<file path="src/rtl/pipe_pkg.sv">
// Shared encodings and helpers for the skid-slice pipeline chain.
package pipe_pkg;

   localparam logic [1:0] SLICE_E = 2'd0;
   localparam logic [1:0] SLICE_M = 2'd1;
   localparam logic [1:0] SLICE_F = 2'd2;

   function automatic int clog2(input int v);
      int r;
      r = 0;
      while ((1 << r) < v) r++;
      return r;
   endfunction

endpackage

</file>
<file path="src/rtl/pipe_skid_slice.sv">
// One 2-entry skid register slice: main register drives the output, skid absorbs
// the single beat that arrives while downstream stalls. Ready and data are both registered.
module pipe_skid_slice
   import pipe_pkg::*;
#(
   parameter int DATA_WD = 32
) (
   input  logic               clk,
   input  logic               rst_n,
   input  logic               flush,
   input  logic [DATA_WD-1:0] in_data,
   input  logic               in_valid,
   output logic               in_ready,
   output logic [DATA_WD-1:0] out_data,
   output logic               out_valid,
   input  logic               out_ready
);

   logic [1:0]         state;
   logic [DATA_WD-1:0] main_q;
   logic [DATA_WD-1:0] skid_q;
   logic               acc;
   logic               fire;

   // Ready/valid are pure decodes of the state register, so no input reaches them.
   assign in_ready  = (state != SLICE_F);
   assign out_valid = (state != SLICE_E);
   assign out_data  = main_q;

   assign acc  = in_valid & in_ready & ~flush;
   assign fire = out_valid & out_ready & ~flush;

   always_ff @(posedge clk or negedge rst_n) begin
      if (!rst_n) begin
         state  <= SLICE_E;
         main_q <= '0;
         skid_q <= '0;
      end else if (flush) begin
         state <= SLICE_E;
      end else begin
         case (state)
            SLICE_E: begin
               if (acc) begin
                  state  <= SLICE_M;
                  main_q <= in_data;
               end
            end
            SLICE_M: begin
               if (acc && !fire) begin
                  state  <= SLICE_F;
                  skid_q <= in_data;
               end else if (acc && fire) begin
                  main_q <= in_data;
               end else if (!acc && fire) begin
                  state <= SLICE_E;
               end
            end
            SLICE_F: begin
               if (fire) begin
                  state  <= SLICE_M;
                  main_q <= skid_q;
               end
            end
            default: state <= SLICE_E;
         endcase
      end
   end

endmodule

</file>
<file path="src/rtl/pipe_skid_chain.sv">
// DEPTH cascaded skid slices with synchronous flush.
// Define PIPE_OCC_EN to add the occ port (beats currently held in the chain).
module pipe_skid_chain
   import pipe_pkg::*;
#(
   parameter int DATA_WD = 32,
   parameter int DEPTH   = 2
) (
   input  logic               clk,
   input  logic               rst_n,
   input  logic               flush,
   input  logic [DATA_WD-1:0] din,
   input  logic               pre_valid,
   output logic               cur_ready,
   output logic [DATA_WD-1:0] dout,
   output logic               cur_valid,
   input  logic               nxt_ready
`ifdef PIPE_OCC_EN
   ,
   output logic [clog2(2*DEPTH+1)-1:0] occ
`endif
);

   logic [DEPTH:0][DATA_WD-1:0] dat;
   logic [DEPTH:0]              vld;
   logic [DEPTH:0]              rdy;

   assign dat[0]     = din;
   assign vld[0]     = pre_valid;
   assign rdy[DEPTH] = nxt_ready;

   generate
      for (genvar g = 0; g < DEPTH; g++) begin : g_slice
         pipe_skid_slice #(.DATA_WD(DATA_WD)) u_slice (
            .clk       (clk),
            .rst_n     (rst_n),
            .flush     (flush),
            .in_data   (dat[g]),
            .in_valid  (vld[g]),
            .in_ready  (rdy[g]),
            .out_data  (dat[g+1]),
            .out_valid (vld[g+1]),
            .out_ready (rdy[g+1])
         );
      end
   endgenerate

   // Flush masks both external handshakes so nothing transfers in the flush cycle.
   assign cur_ready = rdy[0] & ~flush;
   assign cur_valid = vld[DEPTH] & ~flush;
   assign dout      = dat[DEPTH];

`ifdef PIPE_OCC_EN
   localparam int OCC_W = clog2(2*DEPTH+1);

   logic acc;
   logic emit;

   assign acc  = pre_valid & cur_ready;
   assign emit = cur_valid & nxt_ready;

   always_ff @(posedge clk or negedge rst_n) begin
      if (!rst_n) begin
         occ <= '0;
      end else if (flush) begin
         occ <= '0;
      end else if (acc && !emit) begin
         occ <= occ + OCC_W'(1);
      end else if (!acc && emit) begin
         occ <= occ - OCC_W'(1);
      end
   end
`endif

endmodule

</file>
<file path="config.mk">
export PLATFORM = ihp-sg13g2
export DESIGN_NAME = pipe_skid_chain
export DESIGN_NICKNAME = d
export VERILOG_FILES = /design/src/rtl/pipe_pkg.sv /design/src/rtl/pipe_skid_slice.sv /design/src/rtl/pipe_skid_chain.sv
export SDC_FILE = /design/constraint.sdc
export NUM_CORES = 1
export LEC_CHECK = 0
export BUFFER_PORTS_ARGS = -buffer_cell sg13g2_buf_4
export CAP_MARGIN = 0
export CORE_ASPECT_RATIO = 0.6
export CORE_MARGIN = 35
export CORE_UTILIZATION = 62
export CTS_CLUSTER_SIZE = 5
export DETAILED_ROUTE_END_ITERATION = 7
export HOLD_SLACK_MARGIN = 0.08
export PLACE_DENSITY = 0.87
export RECOVER_POWER = 25
export SYNTH_ARGS = -nofsm -noshare
export SYNTH_HDL_FRONTEND = slang
export SYNTH_SLANG_ARGS = --single-unit
</file>
<file path="constraint.sdc">
create_clock -name clk -period 3.7 [get_ports clk]
set_clock_uncertainty 0.2 [all_clocks]
set_input_delay 0.185 -clock clk [delete_from_list [all_inputs] [get_ports clk]]
set_output_delay 0.185 -clock clk [all_outputs]
set_load 0.005 [all_outputs]
</file>
==> flow_summary.toml, run 1 <==
[run_status]
status = "finished, violations left"
violations = "fanout limit"

[route]
postRouteAntennaNets = 0
num_vias = 3739
wl_um = 21100
via_per_inst = 6.57
routedWlPerCell_um = 37.0
metal2Wirelength_um = 11600
dr.pass1.iters = 4
drt_iter0_drc = 160
routed-wl-metal3_um = 9070
drc = 0
wl_metal4_um = 438

[cells_and_area]
nNetsFinal = 604
fillers = 483
design_area_sq_mm = 0.0138
diodes = 0
drive_above_1_share = 0.163
fin_util = 0.817
syn_to_final_growth_pct = 25.5

[pwr]
cellPowerDensity_mw_per_mm2 = 347
power_leakage_nw = 345
ir_worst_vdd_v = 0.00385

[floorplan]
io_pins = 71
core_area_sq_mm = 0.0168
nWellTaps = 0
die_y_um = 173
num_rows = 26
start_util = 0.651
die_w_um = 242
dieArea_sq_mm = 0.0418

[sta]
setup-tns-final_ns = 0
final_hold_viol_count = 0
fanout_violations = 1
max_freq_mhz = 452
finalMaxSlewViolations = 0
rsz0062_at_grt = "no"
worst_slew_pin_slew_ns = 0.757
period_minus_slack_ns = 2.21
slew_headroom = 0.698
period_share = 0.597
setup_viol = 0

[worst_setup_path]
arrival_ns = 2.25
r2r_slack_ns = 1.49
worstSetupPathType = "reg -> reg"
timing.critical_path.cells = "or2_2 > nand2_1 > nor3_1 > buf_1 > buf_1 > mux2_1"
critPathCaptureType = "flop"
rr_worst_depth = 6
critPathMostFrequentCell = "buf_1"
timing.rr.start = "g_slice[0].u_slice.state[0]$_DFFE_PN0P_"
timing.rr.end = "g_slice[1].u_slice.skid_q[8]$_DFFE_PN0P_"
crit_family = "simple AND/OR/NAND/NOR gates"
cp_max_fo = 8
cpPeakStageDelay_ns = 0.61
crit_required_ns = 3.74
cp.buffers_inverters = 2
cpMaxStageDelayCell = "nor3_1"
cp-start-kind = "flop"

[synthesis]
synth_common_cells = "193 x mux2_1, 132 x dfrbpq_1, 36 x buf_1, 15 x buf_8"
ys_types = 22
syn_area_per_cell_sq_um = 26.3
syn_inst = 416
synth_ff_type = "dfrbpq_1"
syn-cell-area_sq_mm = 0.0110
yosys.area.top_type_share = 0.590
yosysWarnings = 1
yosysTopAreaCell = "dfrbpq_1"
synth_most_common_cell = "mux2_1"
syn_nets = 453
seq_area_frac_synth = 0.590
synth.area.top_cells = "dfrbpq_1 59%, mux2_1 32%, buf_8 3.2%"
ys_ff_latch = 132

[placed_design]
placedInstanceArea_sq_mm = 0.0117
dpl.hpwl_um = 14000
place_congestion = 0.493
io_buffers = 70

[clock_network]
path_clk_slew_ns = 0.02
clockBufferDepth = 3
cts_setup_buffers = 0
root_buffer = "buf_8"
cts.sinks = 132
ctsHtreeMaxLevel = 5
cts_tree = "built"
numCtsBuffers = 49
clk_latency_ns = 0.36

[hold_path]
hold_end = "g_slice[1].u_slice.out_data[8]$_DFFE_PN0P_"
hold_start = "g_slice[1].u_slice.out_data[8]$_DFFE_PN0P_"
min_path_type = "reg -> reg"
hold_path_depth = 1

[job]
maxCapViolCount = 0

[global_route]
track_usage = 0.0660
grt_max_degree = 17
gr-total-overflow = 0
antenna_found_initial = 0
grt_first_pass_wirelength_um = 31800
first_global_vias = 4167
[cell families after synthesis]
family	after synthesis	synth area share
muxes	193	0.319
DFF	132	0.590
buffers and inverters	58	0.0612
and+or+nand+nor	24	0.0209
AOI/OAI and AO/OA	9	0.00844
[worst reg2reg max path, delay by kind of cell (launching register included)]
family	cells	stage delay [ns]
multiplexers	1	0.22
flip-flops	1	0.24
AND/OR/NAND/NOR	3	0.84
buffers and inverters	2	0.60
[per-layer routing]
metal | part of all wire | GRT usage
Metal2 | 0.55 | 0.164
Metal3 | 0.43 | 0.104
Metal4 | 0.021 | 0.00171
Metal5 | 0 | 0
[how the worst max path moves through the flow]
stage                                                       start                                   endpoint  depth (start not counted)
after detailed placement  g_slice[0].u_slice.state[0]$_DFFE_PN0P_   g_slice[1].u_slice.skid_q[8]$_DFFE_PN0P_                          6
after floorplan           g_slice[1].u_slice.state[0]$_DFFE_PN0P_  g_slice[0].u_slice.skid_q[10]$_DFFE_PN0P_                          6
final                     g_slice[0].u_slice.state[0]$_DFFE_PN0P_   g_slice[1].u_slice.skid_q[8]$_DFFE_PN0P_                          6
after CTS                 g_slice[0].u_slice.state[0]$_DFFE_PN0P_   g_slice[1].u_slice.skid_q[8]$_DFFE_PN0P_                          6
after global placement    g_slice[0].u_slice.state[0]$_DFFE_PN0P_   g_slice[1].u_slice.skid_q[6]$_DFFE_PN0P_                          6
after global routing      g_slice[0].u_slice.state[0]$_DFFE_PN0P_   g_slice[1].u_slice.skid_q[5]$_DFFE_PN0P_                          6
[layout make-up]
class	count	area [sq um]	share of cell area
Inverter	2	10.9	0.000791
Clock buffer	49	1500	0.109
Multi-Input combinational cell	226	3820	0.278
Clock inverter	4	21.8	0.00158
Timing Repair Buffer	156	1930	0.140
Sequential cell	132	6470	0.470
[cell usage in the layout, fill, tap and decap left out]
master         Yosys  routed
buf_4              0      37
nand2_1            2       2
buf_1             36      56
buf_8             15      33
mux2_1           193     193
dlygate4sd2_1      0      24
a21oi_2            2       2
nor2_2             1       1
inv_1              2       6
a21oi_1            5       5
nor3_1             1       1
nor2b_2            2       2
nand2b_2           1       1
dlygate4sd3_1      0      39
buf_16             0      16
o21ai_1            2       2
nor2_1             3       3
or3_1              1       1
and2_1             1       1
nor2b_1            1       1
nand2b_1           5       5
dfrbpq_1         132     132
nand3_1            2       2
or2_1              3       3
or2_2              1       1
[power by group]
| part | switching, mW | total [mW] | internal, mW |
|---|---|---|---|
| clock network | 0.530 | 1.81 | 1.28 |
| registers | 0.120 | 2.47 | 2.34 |
| logic | 0.168 | 0.490 | 0.321 |
| total | 0.818 | 4.77 | 3.95 |
[state kept, by name, summed over array words and instances, names as in the netlist]
name and flops:
g_slice.u_slice.skid_q 64, g_slice.u_slice.state 4, g_slice.u_slice.out_data 64
[metrics by stage]
step / total power, mW / std cells / hold WS, ns / setup WS, ns
6_report: 4.77 / 569 / 0.110 / 1.49
5_1_grt: 4.90 / 569 / 0.117 / 1.37
4_1_cts: 4.82 / 569 / 0.117 / 1.56
3_5_place_dp: 2.98 / 477 / 0.109 / 1.57
3_3_place_gp: 2.96 / 477 / 0.108 / 1.66
2_1_floorplan: 2.74 / 416 / 0.0820 / 2.46
[what timing repair did]
item | in CTS | in global routing
hold buffers | 39 | 0
hold endpoints to repair | 96 | 0
gates resized for setup | 0 | 0
(Power assumes the default switching activity.)
==> run 2: changes to the inputs <==
--- a/config.mk
+++ b/config.mk
@@ -5,15 +5,16 @@
 export SDC_FILE = /design/constraint.sdc
 export NUM_CORES = 1
 export LEC_CHECK = 0
+export ABC_AREA = 1
 export BUFFER_PORTS_ARGS = -buffer_cell sg13g2_buf_4
 export CAP_MARGIN = 0
 export CORE_ASPECT_RATIO = 0.6
 export CORE_MARGIN = 35
-export CORE_UTILIZATION = 62
+export CORE_UTILIZATION = 58
 export CTS_CLUSTER_SIZE = 5
 export DETAILED_ROUTE_END_ITERATION = 7
 export HOLD_SLACK_MARGIN = 0.08
-export PLACE_DENSITY = 0.87
+export PLACE_DENSITY = 0.81
 export RECOVER_POWER = 25
 export SYNTH_ARGS = -nofsm -noshare
 export SYNTH_HDL_FRONTEND = slang
==> constraint.sdc (replaced) <==
create_clock -name clk -period 2.1 [get_ports clk]
set_clock_uncertainty 0.2 [all_clocks]
set_input_delay 0.105 -clock clk [delete_from_list [all_inputs] [get_ports clk]]
set_output_delay 0.105 -clock clk [all_outputs]
set_load 0.005 [all_outputs]
==> flow_summary.toml, run 2 <==
[pwr]
power_leakage_nw = 417
ir_worst_vdd_v = 0.00945
cellPowerDensity_mw_per_mm2 = 670

[clock_network]
path_clk_slew_ns = 0.03
numCtsBuffers = 49
ctsHtreeMaxLevel = 5
cts.sinks = 132
cts_setup_buffers = 0
root_buffer = "buf_8"
clockBufferDepth = 3
cts_tree = "built"
hold_buffers = 43
clk_latency_ns = 0.37
cts_resized = 0

[hold_path]
hold_start = "g_slice[1].u_slice.skid_q[5]$_DFFE_PN0P_"
min_path_type = "reg -> reg"

[synthesis]
synth_most_common_cell = "dfrbpq_1"
synth_ff_type = "dfrbpq_1"
syn-cell-area_sq_mm = 0.0115
syn_area_per_cell_sq_um = 15.4
syn_nets = 783
ys_ff_latch = 132
syn_inst = 746
yosys.area.top_type_share = 0.563
yosysTopAreaCell = "dfrbpq_1"
ys_types = 20
yosysWarnings = 1
synth_common_cells = "132 x dfrbpq_1, 111 x nand2_1, 103 x nor2_1, 97 x a21oi_1, 71 x inv_1"
seq_area_frac_synth = 0.563
synth.area.top_cells = "dfrbpq_1 56%, a21oi_1 7.7%, nand2_1 7.0%"

[sta]
whs_ns = 0.0890
worst_slew_pin_slew_ns = 0.329
fanout_violations = 1
setup_viol = 0
finalMaxSlewViolations = 0
rsz0062_at_grt = "no"
final_hold_viol_count = 0
max_freq_mhz = 535
slew_headroom = 0.869
period_share = 0.891
period_minus_slack_ns = 1.87
setup-tns-final_ns = 0

[global_route]
grt_first_pass_wirelength_um = 37200
gr-total-overflow = 0
first_global_vias = 5731
antenna_found_initial = 0
track_usage = 0.0714
grt_max_degree = 17

[run_status]
status = "finished, violations left"
violations = "fanout limit"

[worst_setup_path]
startpoint = "g_slice[0].u_slice.state[1]$_DFFE_PN0P_"
crit_required_ns = 2.13
cp-start-kind = "flop"
arrival_ns = 1.90
cp_max_fo = 8
worstSetupPathType = "reg -> reg"
critPathCaptureType = "flop"
timing.rr.start = "g_slice[0].u_slice.state[1]$_DFFE_PN0P_"

[placed_design]
place_congestion = 0.513
dpl.hpwl_um = 17500
io_buffers = 70

[job]
maxCapViolCount = 0

[floorplan]
start_util = 0.598
io_pins = 71
dieArea_sq_mm = 0.0450
nWellTaps = 0
core_area_sq_mm = 0.0192
die_y_um = 179
num_rows = 28
die_w_um = 252

[cells_and_area]
diodes = 0
final_cell_mix = "132 x dfrbpq_1, 111 x nand2_1, 103 x nor2_1"
nNetsFinal = 953
drive_above_1_share = 0.157
final_common_cell = "dfrbpq_1"
fillers = 770
syn_to_final_growth_pct = 27.3

[route]
postRouteAntennaNets = 0
dr.pass1.iters = 4
wl_um = 24000
drc = 0
via_per_inst = 5.97
drt_iter0_drc = 272
routedWlPerCell_um = 26.1
num_vias = 5479
run 2: cell types whose count changed after synthesis, sizes merged, moves of 3 or more:
cell	before	now
mux2	193	0
nand2	2	145
nor2	4	106
a21oi	7	97
inv	2	73
o21ai	2	69
nand3	2	37
buf	56	80
nand2b	6	0
or2	4	0
nor2b	3	0
nor3	1	4
run 2: logic make-up (layout without fill, tap and decap cells):
kind of cell | after synthesis | after routing | synth area share
buffers and inverters | 153 | 325 | 0.0991
and+or+nand+nor | 294 | 294 | 0.206
AOI/OAI and AO/OA | 167 | 167 | 0.132
DFF | 132 | 132 | 0.563
run 2: path summary, 6_finish.rpt:
path / depth (start not counted) / endpoint / slack (ns)
hold reg to reg: 2 / g_slice[1].u_slice.skid_q[5]$_DFFE_PN0P_ / 0.09
max in group asynchronous: 5 / g_slice[0].u_slice.skid_q[8]$_DFFE_PN0P_ / 0.65
setup reg to reg: 10 / g_slice[0].u_slice.out_data[9]$_DFFE_PN0P_ / 0.23
hold / removal: 2 / g_slice[1].u_slice.skid_q[5]$_DFFE_PN0P_ / 0.09
min in group asynchronous: 2 / g_slice[0].u_slice.skid_q[24]$_DFFE_PN0P_ / 0.27
setup / recovery: 10 / g_slice[0].u_slice.out_data[9]$_DFFE_PN0P_ / 0.23
run 2: report_power, final:
group | internal (mW) | switching, mW
clock | 2.26 | 0.919
sequential | 4.61 | 0.358
combinational | 0.773 | 0.874
total | 7.64 | 2.15
run 2: critical path, stage by stage, from the launching register on:
cell and delay, ns:
dfrbpq_1 0.26, inv_4 0.05, nor2_2 0.14, buf_1 0.15, buf_1 0.18, buf_1 0.18
buf_1 0.20, nand2_1 0.09, o21ai_1 0.06, nand3_1 0.14, nand2_1 0.08
run 2: area by class of cell:
type                    instances  area, sq um  share of cell area
flip-flops and latches        132         6470               0.442
multi-input cells             461         3880               0.265
repair buffers                199         2350               0.161
clock buffers                  49         1500               0.103
inverters                      73          405              0.0277
clock inverters                 4         21.8             0.00149
run 2: through the flow:
| stage | power, mW | utilization | cells | setup slack [ns] | instance area [sq um] |
|---|---|---|---|---|---|
| detailed placement | 6.60 | 0.647 | 822 | 0.331 | 12400 |
| finish | 9.79 | 0.762 | 918 | 0.230 | 14600 |
| floorplan | 5.86 | - | 746 | 0.789 | 11500 |
| CTS | 9.88 | 0.763 | 918 | 0.276 | 14600 |
| global route | 10.2 | 0.762 | 918 | 0.110 | 14600 |
| global placement | 6.49 | 0.647 | 822 | 0.447 | 12400 |
run 2: per-layer routing:
layer   vias to the layer above  global-route usage  wire length (um)
Metal3                      158               0.126             11700
Metal2                     2519               0.162             11400
Metal1                     2796                   -                 -
Metal4                        6             0.00116               755
Metal5                        -                   0                36
==> run 3: changes to the inputs <==
--- a/config.mk
+++ b/config.mk
@@ -6,15 +6,15 @@
 export NUM_CORES = 1
 export LEC_CHECK = 0
 export ABC_AREA = 1
-export BUFFER_PORTS_ARGS = -buffer_cell sg13g2_buf_4
 export CAP_MARGIN = 0
 export CORE_ASPECT_RATIO = 0.6
 export CORE_MARGIN = 35
-export CORE_UTILIZATION = 58
+export CORE_UTILIZATION = 62
 export CTS_CLUSTER_SIZE = 5
 export DETAILED_ROUTE_END_ITERATION = 7
+export DONT_BUFFER_PORTS = 1
 export HOLD_SLACK_MARGIN = 0.08
-export PLACE_DENSITY = 0.81
+export PLACE_DENSITY = 0.82
 export RECOVER_POWER = 25
 export SYNTH_ARGS = -nofsm -noshare
 export SYNTH_HDL_FRONTEND = slang
==> flow_summary.toml, run 3 (same netlist as run 2, synthesis figures left out) <==
[sta]
final_hold_viol_count = 132
whs_ns = -0.352
setup_viol = 0
period_minus_slack_ns = 2.05
fin_ws_ns = 0.0547
slew_headroom = 0.865
worst_slew_pin_slew_ns = 0.339
fanout_violations = 1
max_freq_mhz = 489
finalMaxSlewViolations = 0
period_share = 0.974

[pwr]
ir_worst_vdd_v = 0.0128
p_sw_mw = 2.10
power_leakage_nw = 375
power_frac_clock = 0.340
power.share.combinational = 0.130
internal-power_mw = 7.40
switching_share = 0.221
seqPwrFrac = 0.530
cellPowerDensity_mw_per_mm2 = 674

[floorplan]
num_rows = 27
die_w_um = 246
die_y_um = 175
start_util = 0.642
io_pins = 71
dieArea_sq_mm = 0.0431
core_area_sq_mm = 0.0179
nWellTaps = 0

[route]
dr.pass1.iters = 4
via_per_inst = 6.37
drc = 0
num_vias = 5532
postRouteAntennaNets = 0
routedWlPerCell_um = 29.0
drt_iter0_drc = 422
wl_um = 25200

[placed_design]
placedInstanceArea_sq_mm = 0.0112
place_ws_ns = 0.312
io_buffers = 0
dpl.hpwl_um = 15500
place_congestion = 0.504

[worst_setup_path]
critPathCaptureType = "flop"
worstSetupPathType = "reg -> reg"
crit_family = "buffers and inverters"
cpPeakStageDelay_ns = 0.39
timing.critical_path.cells = "inv_1 > nand2_2 > nand3_1 > nor2_2 > buf_2 > nand2_1 > dlygate4sd3_1 > o21ai_1 > dlygate4sd3_1"
cp-start-kind = "flop"
critPathMostFrequentCell = "dlygate4sd3_1"
arrival_ns = 2.11
cp.buffers_inverters = 4
cpMaxStageDelayCell = "dlygate4sd3_1"
crit_required_ns = 2.16
cp_max_fo = 8
r2r_slack_ns = 0.05

[global_route]
gr-total-overflow = 0
first_global_vias = 5563
track_usage = 0.0759
grt_max_degree = 133
grt_first_pass_wirelength_um = 38500
antenna_found_initial = 0

[cells_and_area]
fillers = 624
nNetsFinal = 903
drive_above_1_share = 0.109
diodes = 0
design_area_sq_mm = 0.0141
seq_area_sq_mm = 0.00647
final_common_cell = "dfrbpq_1"
syn_to_final_growth_pct = 22.7
final_cell_mix = "132 x dfrbpq_1, 111 x nand2_1, 102 x nor2_1"
multi_input_area_sq_mm = 0.00388

[clock_network]
cts.sinks = 132
cts_tree = "built"
clockBufferDepth = 3
path_clk_slew_ns = 0.03
hold_buffers = 80
numCtsBuffers = 49
clk_latency_ns = 0.38
root_buffer = "buf_8"
ctsHtreeMaxLevel = 5

[run_status]
status = "finished, violations left"
violations = "hold timing, fanout limit"

[job]
maxCapViolCount = 0

[hold_path]
min_path_type = "in -> async"
==> run 3: final cells by class <==
class,count,share of cell area
Clock inverter,4,0.00154
Sequential cell,132,0.459
Multi-Input combinational cell,461,0.276
Inverter,73,0.0287
Clock buffer,49,0.107
Timing Repair Buffer,149,0.129
==> run 3: power groups by stage <==
stage	clock network [mW]	registers, mW	logic (mW)
floorplan	0	4.85	1.01
global placement	0	5.07	1.00
detailed placement	0	5.08	1.08
CTS	3.22	5.07	1.21
global route	3.36	5.14	1.41
finish	3.23	5.04	1.24
==> run 3: worst paths after layout <==
check,from,endpoint,cells after the start
worst max-delay path,g_slice[0].u_slice.state[0]$_DFFE_PN0P_,g_slice[0].u_slice.skid_q[31]$_DFFE_PN0P_,9
worst min register to register,g_slice[1].u_slice.skid_q[18]$_DFFE_PN0P_,g_slice[1].u_slice.skid_q[18]$_DFFE_PN0P_,2
worst max register to register,g_slice[0].u_slice.state[0]$_DFFE_PN0P_,g_slice[0].u_slice.skid_q[31]$_DFFE_PN0P_,9
min in group clk,g_slice[1].u_slice.skid_q[18]$_DFFE_PN0P_,g_slice[1].u_slice.skid_q[18]$_DFFE_PN0P_,2
worst min-delay path,rst_n,g_slice[0].u_slice.skid_q[29]$_DFFE_PN0P_,0
max in group asynchronous,rst_n,g_slice[1].u_slice.out_data[27]$_DFFE_PN0P_,0
==> run 3: through the flow <==
step | utilization | power (mW) | instances | setup TNS [ns]
2_1_floorplan | - | 5.86 | 746 | 0
3_3_place_gp | 0.628 | 6.07 | 732 | 0
3_5_place_dp | 0.628 | 6.16 | 732 | 0
4_1_cts | 0.787 | 9.49 | 865 | 0
5_1_grt | 0.788 | 9.91 | 868 | -0.00271
6_report | 0.788 | 9.50 | 868 | 0
==> run 3: worst reg2reg max path: cells and delay by family, from the launching register on <==
| family | cells | stage delay [ns] |
|---|---|---|
| simple gates | 4 | 0.44 |
| buf+inv | 4 | 1.01 |
| compound gates | 1 | 0.04 |
| flops | 1 | 0.24 |
==> run 3: per-layer routing <==
layer / global-route usage / up-vias / routed length (um)
Metal1: - / 2704 / -
Metal5: 0 / - / 45
Metal2: 0.180 / 2568 / 12200
Metal4: 0.00437 / 8 / 1530
Metal3: 0.126 / 252 / 11500
==> run 3: repair_timing <==
item,CTS,global route
setup endpoints to repair,0,2
setup buffers,0,3
resized for setup,0,2
endpoints found under the hold margin,228,132
